$ cat src/rtl/uart_regwr_if.sv
// Register write port: address, data and a one-cycle strobe, driven by the
// frame parser and sunk by register consumers.
interface uart_regwr_if;
    logic [7:0] regaddr;
    logic [7:0] regdata;
    logic       regvalid;

    modport master (output regaddr, output regdata, output regvalid);
    modport slave  (input  regaddr, input  regdata, input  regvalid);
endinterface

$ cat src/rtl/uart_regwr.sv
// 8N1 UART receiver plus a sync/address/data frame parser that issues one
// register write strobe per completed frame.
module uart_regwr #(
    parameter int unsigned CLKDIV = 434,
    parameter logic [7:0]  SYNC   = 8'hA5
) (
    input  logic          clk,
    input  logic          rstn,
    input  logic          rx,
    uart_regwr_if.master  wr,
    output logic          err
);

    localparam logic [15:0] HALF_BIT = 16'(CLKDIV / 2 - 1);
    localparam logic [15:0] FULL_BIT = 16'(CLKDIV - 1);

    typedef enum logic [1:0] {IDLE, START, DATA, STOP} bit_st_t;
    typedef enum logic [1:0] {P_SYNC, P_ADDR, P_DATA} par_st_t;

    bit_st_t     bst_q;
    par_st_t     pst_q;
    logic        rx_meta_q, rx_sync_q;
    logic [15:0] cnt_q;
    logic [2:0]  bit_idx_q;
    logic [7:0]  shift_q;
    logic        bstb_q;
    logic        err_q;
    logic        wait_hi_q;
    logic [7:0]  addr_hold_q;
    logic [7:0]  regaddr_q, regdata_q;
    logic        regvalid_q;

    logic cnt_zero;
    assign cnt_zero = (cnt_q == 16'd0);

    always_ff @(posedge clk or negedge rstn) begin
        if (!rstn) begin
            rx_meta_q   <= 1'b1;
            rx_sync_q   <= 1'b1;
            bst_q       <= IDLE;
            pst_q       <= P_SYNC;
            cnt_q       <= 16'd0;
            bit_idx_q   <= 3'd0;
            shift_q     <= 8'd0;
            bstb_q      <= 1'b0;
            err_q       <= 1'b0;
            wait_hi_q   <= 1'b0;
            addr_hold_q <= 8'd0;
            regaddr_q   <= 8'd0;
            regdata_q   <= 8'd0;
            regvalid_q  <= 1'b0;
        end else begin
            rx_meta_q  <= rx;
            rx_sync_q  <= rx_meta_q;
            bstb_q     <= 1'b0;
            err_q      <= 1'b0;
            regvalid_q <= 1'b0;

            // Parser consumes the byte strobed on the previous cycle; shift_q is still stable.
            if (bstb_q) begin
                case (pst_q)
                    P_SYNC: if (shift_q == SYNC) pst_q <= P_ADDR;
                    P_ADDR: begin
                        addr_hold_q <= shift_q;
                        pst_q       <= P_DATA;
                    end
                    P_DATA: begin
                        regaddr_q  <= addr_hold_q;
                        regdata_q  <= shift_q;
                        regvalid_q <= 1'b1;
                        pst_q      <= P_SYNC;
                    end
                    default: pst_q <= P_SYNC;
                endcase
            end

            case (bst_q)
                IDLE: begin
                    // After a framing error the line must return high before re-arming.
                    if (wait_hi_q) begin
                        if (rx_sync_q) wait_hi_q <= 1'b0;
                    end else if (!rx_sync_q) begin
                        bst_q <= START;
                        cnt_q <= HALF_BIT;
                    end
                end
                START: begin
                    if (cnt_zero) begin
                        if (rx_sync_q) begin
                            bst_q <= IDLE;
                        end else begin
                            bst_q     <= DATA;
                            cnt_q     <= FULL_BIT;
                            bit_idx_q <= 3'd0;
                        end
                    end else begin
                        cnt_q <= cnt_q - 16'd1;
                    end
                end
                DATA: begin
                    if (cnt_zero) begin
                        shift_q   <= {rx_sync_q, shift_q[7:1]};
                        cnt_q     <= FULL_BIT;
                        bit_idx_q <= bit_idx_q + 3'd1;
                        if (bit_idx_q == 3'd7) bst_q <= STOP;
                    end else begin
                        cnt_q <= cnt_q - 16'd1;
                    end
                end
                STOP: begin
                    if (cnt_zero) begin
                        bst_q <= IDLE;
                        if (rx_sync_q) begin
                            bstb_q <= 1'b1;
                        end else begin
                            err_q     <= 1'b1;
                            wait_hi_q <= 1'b1;
                            pst_q     <= P_SYNC;
                        end
                    end else begin
                        cnt_q <= cnt_q - 16'd1;
                    end
                end
                default: bst_q <= IDLE;
            endcase
        end
    end

    assign wr.regaddr  = regaddr_q;
    assign wr.regdata  = regdata_q;
    assign wr.regvalid = regvalid_q;
    assign err         = err_q;

endmodule

$ cat src/flat_wrapper.sv
// flat-port wrapper written by rule: the top's interface ports become plain ports
module uart_regwr_flat 
#(
    parameter int unsigned CLKDIV = 434,
    parameter logic [7:0]  SYNC   = 8'hA5
)
  (clk, rstn, rx, err, wr_regaddr, wr_regdata, wr_regvalid);
  uart_regwr_if wr_i ();
  input  logic clk;
  input  logic rstn;
  input  logic rx;
  output logic err;
  output wire logic [$bits(wr_i.regaddr)-1:0] wr_regaddr;
  output wire logic [$bits(wr_i.regdata)-1:0] wr_regdata;
  output wire logic [$bits(wr_i.regvalid)-1:0] wr_regvalid;
  assign wr_regaddr = wr_i.regaddr;
  assign wr_regdata = wr_i.regdata;
  assign wr_regvalid = wr_i.regvalid;
  uart_regwr #(.CLKDIV(CLKDIV), .SYNC(SYNC)) u_core (.clk(clk), .rstn(rstn), .rx(rx), .wr(wr_i), .err(err));
endmodule
$ cat config.mk
export PLATFORM = ihp-sg13g2
export DESIGN_NAME = uart_regwr_flat
export DESIGN_NICKNAME = d
export VERILOG_FILES = /design/src/rtl/uart_regwr_if.sv /design/src/rtl/uart_regwr.sv /design/src/flat_wrapper.sv
export SDC_FILE = /design/constraint.sdc
export NUM_CORES = 1
export LEC_CHECK = 0
export BUFFER_PORTS_ARGS = -buffer_cell sg13g2_buf_2
export CORE_MARGIN = 20
export CORE_UTILIZATION = 45
export CTS_CLUSTER_SIZE = 8
export DETAILED_ROUTE_END_ITERATION = 8
export HOLD_SLACK_MARGIN = 0.02
export SLEW_MARGIN = 40
export SYNTH_ARGS = -nofsm -noshare
export SYNTH_HDL_FRONTEND = slang
export SYNTH_SLANG_ARGS = --single-unit
$ cat constraint.sdc
create_clock -name clk -period 1.37 [get_ports clk]
set_input_delay 0.0685 -clock clk [delete_from_list [all_inputs] [get_ports clk]]
set_output_delay 0.0685 -clock clk [all_outputs]
set_load 0.01 [all_outputs]
$ cat ihp-sg13g2_excerpts/config.mk
# Some lines of ihp-sg13g2/config.mk
# The design's config.mk overrides what is set with ?=.
export DONT_USE_CELLS += \
sg13g2_lgcp_1 \
sg13g2_sighold \
sg13g2_slgcp_1 \
sg13g2_dfrbp_2
export IO_PLACER_V ?= Metal2
export IO_PLACER_H ?= Metal3
export CORE_MARGIN ?= 17.5
export PLACE_DENSITY ?= 0.65
export MIN_ROUTING_LAYER    ?= Metal2
export MAX_ROUTING_LAYER    ?= Metal5
$ cat ihp-sg13g2_excerpts/tech.lef
# Some lines of ihp-sg13g2/lef/sg13g2_tech.lef
LAYER Metal2
  TYPE ROUTING ;
  DIRECTION VERTICAL ;
  PITCH 0.48 ;
  WIDTH 0.20 ;
END Metal2
LAYER Metal3
  TYPE ROUTING ;
  DIRECTION HORIZONTAL ;
  PITCH 0.42 ;
  WIDTH 0.20 ;
END Metal3
LAYER Metal4
  TYPE ROUTING ;
  DIRECTION VERTICAL ;
  PITCH 0.48 ;
  WIDTH 0.20 ;
END Metal4
LAYER Metal5
  TYPE ROUTING ;
  DIRECTION HORIZONTAL ;
  PITCH 0.42 ;
  WIDTH 0.20 ;
END Metal5
# Some lines of ihp-sg13g2/lef/sg13g2_stdcell.lef
SITE CoreSite
  CLASS CORE ;
  SIZE 0.48 BY 3.78 ;
END CoreSite
$ cat ihp-sg13g2_excerpts/setRC.tcl
# Some lines of ihp-sg13g2/setRC.tcl
# kohm/um and pF/um, for estimates until the routed wires are extracted.
set_layer_rc -layer Metal2 -resistance 2.53519E-03 -capacitance 1.69121E-04
set_layer_rc -layer Metal3 -resistance 1.54329E-03 -capacitance 1.82832E-04
set_layer_rc -layer Metal4 -resistance 6.31424E-04 -capacitance 1.66454E-04
set_layer_rc -layer Metal5 -resistance 6.84051E-04 -capacitance 8.57431E-05
set_wire_rc -signal -resistance 2.07259E-03 -capacitance 1.73072E-04
set_wire_rc -clock -resistance 2.48603E-03 -capacitance 1.44812E-04
$ cat ihp-sg13g2_excerpts/cells.lib
/* Excerpt of the cell library that the flow read, with its values unchanged. It holds, for a
   selection of cell families, the type with the most total area after synthesis of the first run.
   It also covers part of the worst setup path after synthesis of the first run. Some of that path's
   arcs have their delay table, in full. The other tables are samples, cut to their first index
   points. Everything else is left out. */
/* ihp-sg13g2/lib/sg13g2_stdcell_typ_1p20V_25C.lib */
library (sg13g2_stdcell_typ_1p20V_25C) {
  delay_model : table_lookup;
  capacitive_load_unit (1,pf);
  leakage_power_unit : "1pW";
  time_unit : "1ns";
  voltage_unit : "1V";
  input_threshold_pct_fall : 50;
  input_threshold_pct_rise : 50;
  nom_temperature : 25;
  nom_voltage : 1.2;
  output_threshold_pct_fall : 50;
  output_threshold_pct_rise : 50;
  slew_lower_threshold_pct_fall : 20;
  slew_lower_threshold_pct_rise : 20;
  slew_upper_threshold_pct_fall : 80;
  slew_upper_threshold_pct_rise : 80;
  operating_conditions (sg13g2_stdcell_typ_1p20V_25C) {
    process : 1;
    temperature : 25;
    voltage : 1.2;
  }
  lu_table_template (TIMING_DELAY_7x7ds1) {
    variable_1 : input_net_transition;
    variable_2 : total_output_net_capacitance;
  }
  power_lut_template (passive_POWER_7x1ds1) {
    variable_1 : input_transition_time;
  }
  cell (sg13g2_dfrbpq_1) {
    area : 48.9888;
    cell_leakage_power : 510.516;
    pin (Q) {
      direction : "output";
      function : "IQ";
    }
    pin (CLK) {
      direction : "input";
      capacitance : 0.00276968;
      rise_capacitance : 0.00296935;
      fall_capacitance : 0.00253673;
      internal_power () {
        rise_power (passive_POWER_7x1ds1) {
          index_1 ("0.0186, 0.0966, 0.174");
          values ( \
            "0.0110468, 0.0106605, 0.0106869" \
          );
        }
      }
    }
    pin (D) {
      direction : "input";
      capacitance : 0.00141962;
      rise_capacitance : 0.00140953;
      fall_capacitance : 0.00142972;
    }
    pin (RESET_B) {
      direction : "input";
      capacitance : 0.00508666;
      rise_capacitance : 0.00509659;
      fall_capacitance : 0.00507838;
    }
    ff (IQ,IQN) {
      clear : "RESET_B'";
      clocked_on : "CLK";
      next_state : "D";
    }
  }
  cell (sg13g2_mux2_1) {
    area : 18.144;
    cell_leakage_power : 246.339;
    pin (X) {
      direction : "output";
      function : "(!S*A0)+(S*A1)";
    }
    pin (A0) {
      direction : "input";
      capacitance : 0.00278055;
      rise_capacitance : 0.00282301;
      fall_capacitance : 0.00273808;
    }
    pin (A1) {
      direction : "input";
      capacitance : 0.00288461;
      rise_capacitance : 0.0029269;
      fall_capacitance : 0.00284232;
    }
    pin (S) {
      direction : "input";
      capacitance : 0.00505031;
      rise_capacitance : 0.00509659;
      fall_capacitance : 0.00500403;
    }
  }
  cell (sg13g2_nand2_2) {
    area : 10.8864;
    pin (Y) {
      direction : "output";
      function : "!(A*B)";
      timing () {
        related_pin : "B";
        timing_sense : negative_unate;
        timing_type : combinational;
        cell_fall (TIMING_DELAY_7x7ds1) {
          index_1 ("0.0186, 0.0966, 0.174, 0.3294, 0.6408, 1.263, 2.5074");
          index_2 ("0.001, 0.0468, 0.078, 0.1296, 0.216, 0.36, 0.6");
          values ( \
            "0.0335398, 0.133185, 0.199677, 0.309473, 0.493418, 0.799786, 1.31017", \
            "0.0573555, 0.170153, 0.237361, 0.347459, 0.53152, 0.838136, 1.34871", \
            "0.0707263, 0.201703, 0.271956, 0.383336, 0.567648, 0.874229, 1.38559", \
            "0.0874377, 0.253501, 0.332187, 0.450887, 0.638709, 0.946017, 1.45676", \
            "0.109149, 0.33448, 0.431088, 0.567201, 0.771483, 1.08904, 1.60204", \
            "0.141235, 0.454795, 0.580609, 0.752435, 0.993675, 1.34648, 1.8855", \
            "0.190172, 0.620193, 0.797667, 1.02807, 1.33693, 1.76615, 2.37824" \
          );
        }
      }
    }
    pin (A) {
      direction : "input";
      capacitance : 0.00559162;
      rise_capacitance : 0.00568422;
      fall_capacitance : 0.00549903;
    }
    pin (B) {
      direction : "input";
      capacitance : 0.00571313;
      rise_capacitance : 0.00595231;
      fall_capacitance : 0.00547395;
    }
  }
  cell (sg13g2_nor4_2) {
    area : 21.7728;
    pin (Y) {
      direction : "output";
      function : "!(A+B+C+D)";
      timing () {
        related_pin : "A";
        timing_sense : negative_unate;
        timing_type : combinational;
        cell_rise (TIMING_DELAY_7x7ds1) {
          index_1 ("0.0186, 0.0966, 0.174, 0.3294, 0.6408, 1.263, 2.5074");
          index_2 ("0.001, 0.0468, 0.078, 0.1296, 0.216, 0.36, 0.6");
          values ( \
            "0.111204, 0.386114, 0.570494, 0.875226, 1.38517, 2.23498, 3.65122", \
            "0.13666, 0.41212, 0.597162, 0.9026, 1.41326, 2.26325, 3.67965", \
            "0.153314, 0.431654, 0.616906, 0.92241, 1.43355, 2.28362, 3.69974", \
            "0.175937, 0.465974, 0.651832, 0.95763, 1.47227, 2.31937, 3.73643", \
            "0.202236, 0.523651, 0.715443, 1.02435, 1.53574, 2.3867, 3.80406", \
            "0.226634, 0.61119, 0.819002, 1.14323, 1.66535, 2.51877, 3.93516", \
            "0.251214, 0.738489, 0.981652, 1.3404, 1.89618, 2.77534, 4.20275" \
          );
        }
      }
    }
    pin (A) {
      direction : "input";
      capacitance : 0.00575888;
      rise_capacitance : 0.00569235;
      fall_capacitance : 0.0058254;
    }
    pin (B) {
      direction : "input";
      capacitance : 0.00571716;
      rise_capacitance : 0.00569981;
      fall_capacitance : 0.0057345;
    }
    pin (C) {
      direction : "input";
      capacitance : 0.00567206;
      rise_capacitance : 0.00570015;
      fall_capacitance : 0.00564397;
    }
    pin (D) {
      direction : "input";
      capacitance : 0.00553397;
      rise_capacitance : 0.00571868;
      fall_capacitance : 0.00534926;
    }
  }
  cell (sg13g2_o21ai_1) {
    area : 9.072;
    cell_leakage_power : 126.64;
    pin (Y) {
      direction : "output";
      function : "!((A1+A2)*B1)";
    }
    pin (A1) {
      direction : "input";
      capacitance : 0.00337155;
      rise_capacitance : 0.00346418;
      fall_capacitance : 0.00327892;
    }
    pin (A2) {
      direction : "input";
      capacitance : 0.0033406;
      rise_capacitance : 0.00352754;
      fall_capacitance : 0.00315366;
    }
    pin (B1) {
      direction : "input";
      capacitance : 0.00320963;
      rise_capacitance : 0.00329962;
      fall_capacitance : 0.00311964;
    }
  }
}
* Word-level counts from Yosys, hierarchy flattened
Index checks and enable logic that the tools add are counted. Widths: inputs -> output; s select.
Word-level totals: output and inout port bits 18, flip-flop bits (word level) 61, word-level logic and storage cells 82, bits of input ports 3
Operators by class: reduce and logical (&&, ||, !) cells 12, muxes and demuxes 37, add/subtract/negate cells 2, eq/ne operators 17
Operators by type and width (number):
- $mux 16 | 6
- $pmux 16 s4 | 1
- $mux 2 | 12
- $logic_not 16->1 | 1
- $sub 16x1->16 const B | 1
- $mux 1 | 11
- $ne 2x2->1 const B | 5
- $mux 3 | 3
- $eq 8x8->1 const B | 1
- $ne 2x1->1 const B | 4
- $pmux 2 s4 | 1
- $reduce_and 4->1 | 2
- $eq 2x2->1 const B | 3
- $pmux 3 s2 | 1
- $reduce_and 2->1 | 3
- $reduce_and 6->1 | 1
- $eq 2x1->1 const B | 2
- $logic_not 2->1 | 2
- $pmux 2 s2 | 1
- $reduce_bool 2->1 | 2
- $add 3x1->3 const B | 1
- $eq 3x3->1 const B | 1
- $ne 3x3->1 const B | 1
- $reduce_and 3->1 | 1
- $pmux 1 s2 | 1

* Longest topological paths before layout
Gate-level depths: netlist of the first run.
depth in word-level cells 7, gate-level depth with buffers 7, depth with buffers taken out 5

* Worst setup path before layout of the first run
Ideal clock, no wire load.
path type reg2reg, from reg u_core.cnt_q[0], to reg u_core.bst_q[1], data arrival time 1.073 ns, slack 0.175 ns, data required time 1.248 ns, library setup time 0.122 ns, cell stages (with the launch flop) 6, period minus slack after synthesis 1.195 ns, cells stage by stage dfrbpq_1 > nor4_2 > and3_1 > nand2_2 > o21ai_1 > mux2_1
Between the ends: longest elaborated chain between the ends 3, elaborated cells on any way between the ends 5
Ends and longest elaborated chain:
- start, declared | line uart_regwr.sv:23 | logic [15:0] cnt_q;
- start signal, assigned | line uart_regwr.sv:97 | cnt_q <= cnt_q - 16'd1;
- start signal, assigned | line uart_regwr.sv:107 | cnt_q <= cnt_q - 16'd1;
- start signal, assigned | line uart_regwr.sv:121 | cnt_q <= cnt_q - 16'd1;
- $logic_not 16->1 (*) | line uart_regwr.sv:34 | assign cnt_zero = (cnt_q == 16'd0);
- $ne 2x1->1 (no source line)
- $reduce_and 6->1 (no source line) (*)
- end signal, assigned | line uart_regwr.sv:40 | bst_q <= IDLE;
- end signal, assigned | line uart_regwr.sv:83 | bst_q <= START;
- end signal, assigned | line uart_regwr.sv:90 | bst_q <= IDLE;
- end, declared | line uart_regwr.sv:20 | bit_st_t bst_q;
Every way passes the cells marked *; elsewhere a longest branch is shown, timed or not. A chain may end at the register's enable or synchronous reset.

* Worst setup path after layout of the first run
from reg u_core.cnt_q[7], to reg u_core.bst_q[1]
The elaborated chain is that of the path after synthesis.

* Use of the excerpt's cells after synthesis of the first run
Instances and area:
- dfrbpq_1 | number 61, area of all instances 2988.3 sq um
- mux2_1 | number 34, area of all instances 616.9 sq um
- o21ai_1 | number 18, area of all instances 163.3 sq um
- nor4_2 | number 2, area of all instances 43.5 sq um
- nand2_2 | number 1, area of all instances 10.9 sq um
- other types (23) | number 120, area of all instances 1141.2 sq um
- all cells | number 236, area of all instances 4964.1 sq um

* Worst setup path after synthesis of the first run, arc by arc
Ideal clock, no wire load.
Start of the path: path type reg2reg, clock arrival at the launching flip-flop 0.0000 ns
Arc by arc:
- dfrbpq_1 | arc CLK to Q, edges rise to fall, input slew 0.0000 ns, load capacitance 0.0234 pF, cell delay 0.2002 ns
- nor4_2 | arc A to Y, edges fall to rise, input slew 0.0787 ns, load capacitance 0.0150 pF, cell delay 0.2153 ns
- and3_1 | arc B to X, edges rise to rise, input slew 0.1885 ns, load capacitance 0.0177 pF, cell delay 0.2139 ns
- nand2_2 | arc B to Y, edges rise to fall, input slew 0.0898 ns, load capacitance 0.0182 pF, cell delay 0.0972 ns
- o21ai_1 | arc A1 to Y, edges fall to rise, input slew 0.0763 ns, load capacitance 0.0111 pF, cell delay 0.1597 ns
- mux2_1 | arc S to X, edges rise to fall, input slew 0.1465 ns, load capacitance 0.0014 pF, cell delay 0.1870 ns
At the end point: data arrival time 1.0731 ns, data required time 1.2477 ns, slack 0.1746 ns

==> results.md, run 1 <==
* RSZ-0062 raised after global routing: false
* Vias/cell at 6.299
* Tap cells at 0
* ANT cells at 0
* I/O Buffers at 20
* Share of the yosys chip area belonging to registers at 0.6020
* CTS root buf: buf_4
* Initial DRC count at 68
* Worst path arrival time at 1480 ps
* Post-Syn Area at 0.004964 mm²
* Tcrit/Tclk final at 0.9197
* Max-fanout violation count at 1
* Pins over their slew limit at 0
* Switching Fraction at 0.2081
* Maximum clock path buffer count at 2
* Hold Violations, Final at 0
* P_int at 3.873 mW
* # H-tree levels at 4
* Die width at 145.0 µm
* Critical Path Source Type: flip-flop
* Metal2 GRT Util at 0.1273
* Failing checks: max-fanout violations
* RePlAce Congestion at 0.5043
* Setup Viol. Count Final at 0
* Min-Delay Path Class: flip-flop to flip-flop
* Worst-skew pair later-pin latency at 340 ps
* Crit. End Element: flip-flop
* Power Density at 845.1 mW/mm²
* Peak fanout along the critical path at 5
* Worst VDD drop at 6.538 mV
* Post-route antenna net violation count at 0
* Final Util at 0.5420
* Metal4 Track Usage GR at 0
* FP Rows at 27
* Mean post-synth cell area at 21.03 µm²
* DPL Wire Length at 5397 µm
* Max-Cap Viols at 0
* Global-route wire length before repair at 11,940 µm
* Routed len/inst at 24.36 µm
* Gr usage total at 0.05097
* Synthesis Warnings at 1
* Share of cells above drive strength 1 at 0.1546
* Synth area leaders: dfrbpq_1, mux2_1, o21ai_1
* Buf+Inv Stages, Crit Path at 0
* Die area at 0.02103 mm²
* Min Tclk post-route at 1260 ps
* Family with the most delay on the worst path: simple AND/OR/NAND/NOR gates
* Syn-to-layout area delta at 16.59%
* Setup CP Type: flip-flop to flip-flop
* Main flop type after synthesis: dfrbpq_1
* Top cell type's share of synthesized area at 0.6020
* Total Wirelength at 7406 µm
* IO Count at 21
* Status: finished, violations left
* Post-layout worst setup margin at 110.0 ps
* Most common cell in the netlist: dfrbpq_1
* Post-place setup slack at 52.76 ps
* Sequential Power Share at 0.578
* Core ar. at 0.01068 mm²
* Global Route Metal3 Usage at 0.08195
* Syn Nets at 239
* Fill count at 592
* Critical Path RT at 1590 ps
* Layout Nets at 306
* Clock transition at path regs at 30 ps
* Logic gate share of total power at 0.139
* LEAKAGE at 337.0 nW
* Distinct cells, synth at 28
* Initial Utilization at 0.4648
* Synth Instances at 236
* Clock Skew at 16.08 ps
* Post-synth top cells: dfrbpq_1, mux2_1, o21ai_1
* CP max stage cell: and3_2
* Critical Path Max Stage Delay at 240 ps
* Yosys top cell by area: dfrbpq_1
* CTS sink count at 61
* Slew HR at 0.9087
* Largest net degree at the start of global routing at 17
* Die height at 145.0 µm
* Vias in the first global route at 1,985
* Initial antenna violation count at 0
* DR DRC count at 0
* Register bit total from synthesis at 61
* Grt total ovfl at 0
* Clock power frac at 0.283
* Routed vias at 1,915
* Least-Margin Pin Slew at 228.9 ps
* Busiest grt layer: Metal2
* CTS tree: done
* Total Neg Setup Slack at 0 ps
* 1st-pass router iterations at 4
* Fmax at 793.7 MHz
* Worst path cell trace: nor4_2, and3_2, nand2_2, o21ai_1, mux2_1
* Switching power at 1.018 mW
* TritonCTS Buffers at 17
[cells in the final DEF (no fill, tap or decap), drive strengths merged]
cell,n
and2,4
inv,10
nand2b,10
nand3,4
a21o,10
nor2b,5
dfrbpq,61
nor2,11
nand3b,5
or3,2
nand4,7
or2,4
a221oi,1
o21ai,18
a21oi,15
nor3,7
nand2,11
nor4,6
a22oi,2
buf,71
mux2,34
or4,1
and3,3
dlygate4sd3,2
[cell families (layout without fill, tap and decap cells)]
kind of cell,Yosys count,in the layout,synth area share
simple gates,80,80,0.1579
flops,61,61,0.6020
compound gates,46,46,0.09319
mux,34,34,0.1243
buf+inv,15,83,0.02266
[state kept, by name (all words and copies together) (netlist names)]
signal	count
u_core.cnt_q	16
u_core.addr_hold_q	8
u_core.rx_meta_q	1
u_core.shift_q	8
u_core.wr.regaddr	8
u_core.bst_q	2
u_core.wait_hi_q	1
u_core.rx_sync_q	1
u_core.err	1
u_core.pst_q	2
u_core.wr.regvalid	1
u_core.bstb_q	1
u_core.bit_idx_q	3
u_core.wr.regdata	8
[through the flow]
stage	hold WS [ps]	power [mW]	instances	cell area [µm²]
2_1_floorplan	119.3	3.287	236	4964
3_3_place_gp	180.4	3.499	279	5307
3_5_place_dp	179.2	3.500	279	5307
4_1_cts	190.6	4.896	301	5748
5_1_grt	177.4	5.093	304	5788
6_report	197.6	4.892	304	5788
[per-layer routing]
layer | part of all wire | wire length (µm)
Metal5 | 0.0019 | 14
Metal4 | 0.011 | 85
Metal3 | 0.44 | 3273
Metal2 | 0.54 | 4033
[timing repair]
item | in CTS | in global routing
setup buffers | 0 | 3
setup endpoints to repair | 0 | 9
gates resized for setup | 0 | 2
endpoints found under the hold margin | 4 | 0
hold buffers | 2 | 0
[worst register-to-register path, stage by stage, from the launching register on]
cell and delay [ps]:
dfrbpq_1 210, nor4_2 210, and3_2 240, nand2_2 110, o21ai_1 190, mux2_1 200
[power groups by stage]
stage / logic, mW / registers, mW / clock network (mW)
final: 0.681 / 2.83 / 1.38
after global routing: 0.748 / 2.85 / 1.50
after CTS: 0.660 / 2.82 / 1.41
after detailed placement: 0.656 / 2.84 / 0
after global placement: 0.661 / 2.84 / 0
after floorplan: 0.461 / 2.83 / 0
[final timing paths]
kind / startpoint / end / slack (ps) / cells past startpoint
max in group asynchronous: rstn / u_core.wr.regaddr[3]$_DFFE_PN0P_ / 570 / 4
setup / recovery: u_core.cnt_q[7]$_DFFE_PN0P_ / u_core.bst_q[1]$_DFFE_PN0P_ / 110 / 5
hold reg to reg: u_core.rx_meta_q$_DFF_PN1_ / u_core.rx_sync_q$_DFF_PN1_ / 200 / 0
setup reg to reg: u_core.cnt_q[7]$_DFFE_PN0P_ / u_core.bst_q[1]$_DFFE_PN0P_ / 110 / 5
hold / removal: u_core.rx_meta_q$_DFF_PN1_ / u_core.rx_sync_q$_DFF_PN1_ / 200 / 0
min in group asynchronous: rstn / u_core.cnt_q[6]$_DFFE_PN0P_ / 330 / 2
[layout make-up]
type | count | area, µm² | share of cell area
clock buffer | 17 | 391.9 | 0.06771
inverter | 7 | 38.10 | 0.006583
multi-input combinational | 160 | 1874 | 0.3238
timing repair buffer | 56 | 479.0 | 0.08276
sequential | 61 | 2988 | 0.5163
clock inverter | 3 | 16.33 | 0.002821
Power figures use the tool's default switching activity.
==> inputs of run 2 (changes only) <==
ABC_AREA = 1   (was not set)
==> run 2 against run 1 <==
Compared with the run above:
- the flow finishes with violations (max-fanout violations, negative setup slack)
- area after synthesis shrank 0.22%
- register-to-register slack worse by 350 ps
- worst setup slack got worse by 350 ps
- critical path depth grew 9
- sequential share of layout area down 3.5 points
- critical path type unchanged
- utilization is 4.1 points higher
- first-iteration DRC count is 46% higher
- flip-flop and latch count unchanged
- clock-buffer cell count grew 11
- global-route usage grew 0.56 points
- via count increased by 14%
==> results.md, run 2 <==
* Power Density at 748.0 mW/mm² (-11%)
* Share of cells above drive strength 1 at 0.2116 (+0.05698)
* Syn Nets at 294 (+23%)
* 1st-pass router iterations at 4 (unchanged)
* Synth Instances at 291 (+23%)
* Clock Skew at 4.103 ps (-11.98 ps)
* Setup CP Type: flip-flop to flip-flop
* Syn-to-layout area delta at 25.60%
* Clock power frac at 0.321 (+0.038)
* Sequential Power Share at 0.556 (-0.022)
* IO Count at 21 (unchanged)
* Maximum clock path buffer count at 2 (unchanged)
* Post-synth top cells: nand2_1, dfrbpq_1, inv_1
* Crit path from: u_core.cnt_q[4]$_DFFE_PN0P_
* ANT cells at 0 (unchanged)
* Top cell type's share of synthesized area at 0.6033 (+0.001314)
* Layout Nets at 388 (+27%)
* Worst path arrival time at 1820 ps (+340 ps)
* Most frequent cells in the layout: buf_1, dfrbpq_1, nand2_1
* Grt total ovfl at 0 (unchanged)
* Die area at 0.02100 mm² (-0.16%)
* Least-Margin Pin Slew at 333.5 ps (+104.5 ps)
* Switching Fraction at 0.1934 (-0.01471)
* Main flop type after synthesis: dfrbpq_1
* Worst r2r src: u_core.cnt_q[4]$_DFFE_PN0P_
* RSZ-0062 raised after global routing: true
* Cell mode on critical path: nand4_1
* Fill count at 565 (-4.6%)
* TritonCTS Buffers at 17 (unchanged)
* Simple-Gate Fraction of Synth Area at 0.2139 (+0.05602)
* Worst-skew pair later-pin latency at 330 ps (about the same)
* Share of the yosys chip area belonging to registers at 0.6033 (+0.001314)
* Setup Viol. Count Final at 34 (+34)
* Fmax at 622.3 MHz (-22%)
* Post-layout worst setup margin at -236.9 ps (-346.9 ps)
* P_int at 3.753 mW (-3.1%)
* Max FFs per register at 16 (unchanged)
* Switching power at 0.8999 mW (-12%)
* Die height at 144.9 µm (about the same)
* Critical Path RT at 1580 ps (about the same)
* Most common library cell in the layout ignoring fill and taps: buf_1
* Peak fanout along the critical path at 3 (-2)
* Largest family of logic cells by synthesized area: simple AND/OR/NAND/NOR gates
* Critical Path Source Type: flip-flop
* Post-synthesis mux area share at 0.02930 (-0.09497)
* FP Rows at 27 (unchanged)
* Initial Utilization at 0.4638 (-0.001019)
* Hold Worst Slack at 193.7 ps (-3.910 ps)
* Max-fanout violation count at 1 (unchanged)
* Most common cell in the netlist: nand2_1
* Worst path cell trace: inv_1, nand4_1, nor3_2, buf_1, nand4_1, nor3_2, nand4_1, buf_2, nor2_2, buf_2, nand2_2, nor2_2, nor2_1, nor2_1
* Synth area leaders: dfrbpq_1, nand2_1, o21ai_1
* Post-route antenna net violation count at 0 (unchanged)
* Post-Syn Area at 0.004953 mm² (-0.22%)
* Pins over their slew limit at 0 (unchanged)
* CTS tree: done
* Vias in the first global route at 2,276 (+15%)
* Post-synthesis compound-gate area fraction at 0.07692 (-0.01626)
* Routed len/inst at 20.04 µm (-18%)
* Routed vias at 2,191 (+14%)
* Mean post-synth cell area at 17.02 µm² (-19%)
* # H-tree levels at 4 (unchanged)
* Slew HR at 0.8670 (-0.04168)
* Gr usage total at 0.05656 (+0.005587)
* Failing checks: max-fanout violations, negative setup slack
* Max-Cap Viols at 0 (unchanged)
* Family with the most delay on the worst path: simple AND/OR/NAND/NOR gates
* RePlAce Congestion at 0.5085 (+0.83%)
* Xor and xnor fraction of the mapped netlist area at 0.02344 (+0.02344)
* CP max stage cell: dfrbpq_2
* Clock transition at path regs at 30 ps (about the same)
* Yosys top cell by area: dfrbpq_1
* Hold Violations, Final at 0 (unchanged)
* Total power at 4.654 mW (-4.9%)
* Worst VDD drop at 6.531 mV (-0.10%)
* Die width at 144.9 µm (about the same)
* CTS root buf: buf_4
* CTS sink count at 61 (unchanged)
* Tcrit/Tclk final at 1.173 (+0.2532)
* Crit. End Element: flip-flop
* Initial DRC count at 99 (+46%)
* Buf+Inv Stages, Crit Path at 4 (+4)
* Core ar. at 0.01068 mm² (unchanged)
* Min Tclk post-route at 1607 ps (+346.9 ps)
* Logic gate share of total power at 0.123 (-0.016)
* Register bit total from synthesis at 61 (unchanged)
* Vias/cell at 5.519 (-12%)
* I/O Buffers at 20 (unchanged)
* Distinct cells, synth at 22 (-21%)
* DPL Wire Length at 5647 µm (+4.6%)
* LEAKAGE at 316.6 nW (-6.1%)
* Largest register by flop count: u_core.cnt_q
* Largest net degree at the start of global routing at 17 (unchanged)
* Total Wirelength at 7956 µm (+7.4%)
* Min-Delay Path Class: flip-flop to flip-flop
* Synthesis Warnings at 1 (unchanged)
* Tap cells at 0 (unchanged)
* DR DRC count at 0 (unchanged)
* Global-route wire length before repair at 13,530 µm (+13%)
* Hold Crit Start: u_core.rx_meta_q$_DFF_PN1_
* Critical Path Max Stage Delay at 180 ps (-60 ps)
* Initial antenna violation count at 0 (unchanged)
* Status: finished, violations left
[run 2: changes by cell type after synthesis, moves of 8 or more]
cell | previous run | this run
a21o_1 | 10 | 0
inv_1 | 7 | 34
mux2_1 | 34 | 8
nand2_1 | 10 | 74
nand2b_1 | 10 | 2
nand3_1 | 4 | 13
nor2_1 | 11 | 19
o21ai_1 | 18 | 29
xnor2_1 | 0 | 8
[run 2: metal layers]
layer	track usage	routed length [µm]
Metal2	0.1515	4551
Metal3	0.08320	3298
Metal4	0	107
Metal5	0	0
[run 2: path summary, 6_finish.rpt]
kind                                                          to  slack (ps)  cells after the start
worst max-delay path             u_core.bit_idx_q[1]$_DFFE_PN0P_        -240                     14
worst min-delay path                  u_core.rx_sync_q$_DFF_PN1_         190                      0
worst max register to register   u_core.bit_idx_q[1]$_DFFE_PN0P_        -240                     14
worst min register to register        u_core.rx_sync_q$_DFF_PN1_         190                      0
max in group asynchronous       u_core.wr.regaddr[3]$_DFFE_PN0P_         580                      4
min in group asynchronous          u_core.shift_q[7]$_DFFE_PN0P_         340                      2
[run 2: area by class of cell]
cell class                 instances  area (µm²)  area share
clock buffer                      28       471.7     0.07582
timing repair buffer              83       745.7      0.1199
sequential                        61        2994      0.4812
inverter                          34       186.9     0.03004
clock inverter                     3       16.33    0.002625
multi-input combinational        188        1807      0.2905
[run 2: kinds of logic (layout without fill, tap and decap cells)]
family / count (synthesis) / in the layout
and+or+nand+nor: 130 / 130
muxes: 8 / 8
xor gates and xnor gates: 8 / 8
AOI/OAI and AO/OA: 42 / 42
DFF: 61 / 61
buffers and inverters: 42 / 148
[run 2: repair_timing]
| action | CTS | global route |
|---|---|---|
| endpoints found under the hold margin | 3 | 0 |
| setup buffers | 15 | 3 |
| pin swaps | 4 | 4 |
| setup endpoints to repair | 34 | 34 |
| hold buffers | 2 | 0 |
| resized for setup | 13 | 6 |
[run 2: metrics by stage]
stage / area (µm²) / cells / setup TNS [ps] / util / setup WS (ps)
after floorplan: 5024 / 291 / -8120 / - / -305.0
after global placement: 5492 / 348 / -2642 / 0.5143 / -170.8
after detailed placement: 5492 / 348 / -4979 / 0.5143 / -253.3
after CTS: 6187 / 395 / -5215 / 0.5793 / -196.8
after global routing: 6222 / 397 / -11340 / 0.5826 / -387.0
final: 6222 / 397 / -5954 / 0.5826 / -236.9
[run 2: power by group through the flow]
stage,Combinational [mW],Clock [mW],Sequential (mW)
after floorplan,0.325,0,2.61
after global placement,0.517,0,2.60
after detailed placement,0.524,0,2.61
after CTS,0.565,1.52,2.58
after global routing,0.638,1.61,2.59
final,0.571,1.50,2.59
==> inputs of run 3 (changes only) <==
--- a/config.mk
+++ b/config.mk
@@ -11,5 +11,5 @@
 export CORE_UTILIZATION = 45
+export CTS_BUF_LIST = sg13g2_buf_16
 export CTS_CLUSTER_SIZE = 8
 export DETAILED_ROUTE_END_ITERATION = 8
-export HOLD_SLACK_MARGIN = 0.02
 export SLEW_MARGIN = 40
--- a/constraint.sdc
+++ b/constraint.sdc
@@ -3,2 +3,2 @@
 set_output_delay 0.0685 -clock clk [all_outputs]
-set_load 0.01 [all_outputs]
+set_load 0.02 [all_outputs]
==> run 3 against run 2 <==
Compared with the run above:
- worst setup slack gained 3.5 ps
- the run still ends with max-fanout violations, negative setup slack unresolved
- die area is the same
- largest power group unchanged
- register-to-register slack is essentially flat
- routed wire length shrank 0.85%
- clock skew grew 0.58 ps
- utilization grew 4.5 points
- global-route usage is essentially flat
- sequential share of layout area shrank 3.5 points
==> results.md, run 3 (synthesis results as in run 2) <==
* CTS root buf: buf_16
* Initial antenna violation count at 0 (unchanged)
* LEAKAGE at 300.2 nW (-5.2%)
* TritonCTS Buffers at 17 (unchanged)
* Global-route wire length before repair at 13,560 µm (+0.27%)
* Post-layout worst setup margin at -233.4 ps (+3.482 ps)
* DR DRC count at 0 (unchanged)
* I/O Buffers at 20 (unchanged)
* Placed cells at 348 (unchanged)
* Worst r2r src: u_core.cnt_q[0]$_DFFE_PN0P_
* DPL Wire Length at 5647 µm (unchanged)
* Largest net degree at the start of global routing at 17 (unchanged)
* Die width at 144.9 µm (unchanged)
* Critical Path RT at 1460 ps (-120 ps)
* Min Tclk post-route at 1603 ps (-3.482 ps)
* Gr usage total at 0.05685 (+0.0002842)
* Clock transition at path regs at 20 ps (about the same)
* Initial Utilization at 0.4638 (unchanged)
* Failing checks: max-fanout violations, negative setup slack
* Worst VDD drop at 7.755 mV (+19%)
* Least-Margin Pin Slew at 303.1 ps (-30.32 ps)
* Die area at 0.02100 mm² (unchanged)
* Syn-to-layout area delta at 35.35%
* Max-Cap Viols at 0 (unchanged)
* Total Wirelength at 7888 µm (-0.85%)
* Max-fanout violation count at 1 (unchanged)
* RSZ-0062 raised after global routing: true
* Routed vias at 2,206 (+0.68%)
* Die height at 144.9 µm (unchanged)
* Maximum clock path buffer count at 2 (unchanged)
* Tcrit/Tclk final at 1.170 (-0.002542)
* Vias/cell at 5.433 (-1.5%)
* Initial DRC count at 78 (-21%)
* Total power at 5.672 mW (+22%)
* Core ar. at 0.01068 mm² (unchanged)
* Critical Path Source Type: flip-flop
* Layout Nets at 397 (+2.3%)
* Largest register by flop count: u_core.cnt_q
* Worst path arrival time at 1700 ps (-120 ps)
* Worst-skew pair later-pin latency at 210 ps (-120 ps)
* Min-Delay Path Class: input pin to asynchronous set/reset pin
* CTS sink count at 61 (unchanged)
* CTS tree: done
* Post-route antenna net violation count at 0 (unchanged)
* Grt total ovfl at 0 (unchanged)
* Hold Violations, Final at 0 (unchanged)
* Clock Skew at 4.686 ps (+0.5829 ps)
* Post-place setup slack at -253.3 ps (unchanged)
* Pins over their slew limit at 0 (unchanged)
* FP Rows at 27 (unchanged)
* Peak fanout along the critical path at 4 (+1)
* Routed len/inst at 19.43 µm (-3.1%)
* ANT cells at 0 (unchanged)
* Reg2reg end: u_core.bit_idx_q[2]$_DFFE_PN0P_
* Most common library cell in the layout ignoring fill and taps: buf_1
* Fmax at 623.7 MHz (+0.22%)
* # H-tree levels at 4 (unchanged)
* Power Density at 846.0 mW/mm² (+13%)
* Reg2reg path depth at 12 (-2)
* Crit. End Element: flip-flop
* IO Count at 21 (unchanged)
* Share of cells above drive strength 1 at 0.2562 (+0.04457)
* Tap cells at 0 (unchanged)
* Slew HR at 0.8791 (+0.01209)
* Most frequent cells in the layout: buf_1, dfrbpq_1, inv_1
* 1st-pass router iterations at 4 (unchanged)
* RePlAce Congestion at 0.5085 (unchanged)
* Total Neg Setup Slack at -6109 ps (-154.9 ps)
* Vias in the first global route at 2,315 (+1.7%)
* Setup Viol. Count Final at 34 (unchanged)
* Status: finished, violations left
* Max FFs per register at 16 (unchanged)
* R2r setup slk at -230 ps (about the same)
* Setup CP Type: flip-flop to flip-flop
* Final Util at 0.6278 (+0.04519)
* Post-route insts no fill at 406 (+2.3%)
run 3: changes by cell type in the layout (fill, tap and decap cells not counted), sizes merged:
cell / delta
inv: +11
buf: -1
dlygate4sd3: -1
run 3: cell type report:
class / count / area [µm²]
fillers: 536 / 3975
multi-input cells: 188 / 1874
clock buffers: 17 / 771.1
repair buffers: 92 / 802.0
clock inverters: 14 / 76.20
flip-flops and latches: 61 / 2992
inverters: 34 / 188.7
run 3: metrics by stage:
| stage | hold WS [ps] | instance area, µm² |
|---|---|---|
| after floorplan | 119.3 | 5024 |
| after global placement | 178.3 | 5492 |
| after detailed placement | 180.6 | 5492 |
| after CTS | 100.4 | 6557 |
| after global routing | 103.4 | 6704 |
| final | 105.6 | 6704 |
run 3: critical path, cell delays in order (launching register included):
cell and delay (ps):
dfrbpq_2 180, nor2_2 60, nand4_1 130, nor3_2 120
nand3_1 140, nor2_2 80, nand3_1 110, nor3_2 120
nand3_1 170, buf_2 120, nor2_2 80, nand2b_1 100
nor2b_1 90
run 3: how the worst max path moves through the flow:
| stage | startpoint | endpoint | slack (ps) | cells past startpoint |
|---|---|---|---|---|
| after floorplan | u_core.cnt_q[0]$_DFFE_PN0P_ | u_core.shift_q[7]$_DFFE_PN0P_ | -300 | 10 |
| after global placement | u_core.cnt_q[0]$_DFFE_PN0P_ | u_core.cnt_q[0]$_DFFE_PN0P_ | -170 | 12 |
| after detailed placement | u_core.cnt_q[2]$_DFFE_PN0P_ | u_core.cnt_q[8]$_DFFE_PN0P_ | -250 | 12 |
| after CTS | u_core.cnt_q[0]$_DFFE_PN0P_ | u_core.bst_q[0]$_DFFE_PN0P_ | -180 | 12 |
| after global routing | u_core.cnt_q[0]$_DFFE_PN0P_ | u_core.bit_idx_q[2]$_DFFE_PN0P_ | -390 | 12 |
| final | u_core.cnt_q[0]$_DFFE_PN0P_ | u_core.bit_idx_q[2]$_DFFE_PN0P_ | -230 | 12 |
run 3: per-layer routing:
layer   up-vias  GRT usage  wire [µm]
Metal4        0          0         87
Metal1     1208          -          -
Metal2      979     0.1480       4504
Metal3       19    0.08683       3296
Metal5        -          0          0
run 3: where the power goes:
| group | internal, mW | total [mW] | switching (mW) |
|---|---|---|---|
| combinational | 0.245 | 0.602 | 0.357 |
| sequential | 2.55 | 2.59 | 0.0417 |
| clock | 1.82 | 2.48 | 0.663 |
run 3: what timing repair did:
item / CTS / global route
gates resized for setup: 12 / 27
setup endpoints to repair: 34 / 34
pin swaps: 8 / 16
setup buffers: 21 / 8
hold buffers: 1 / 0
hold endpoints to repair: 1 / 0
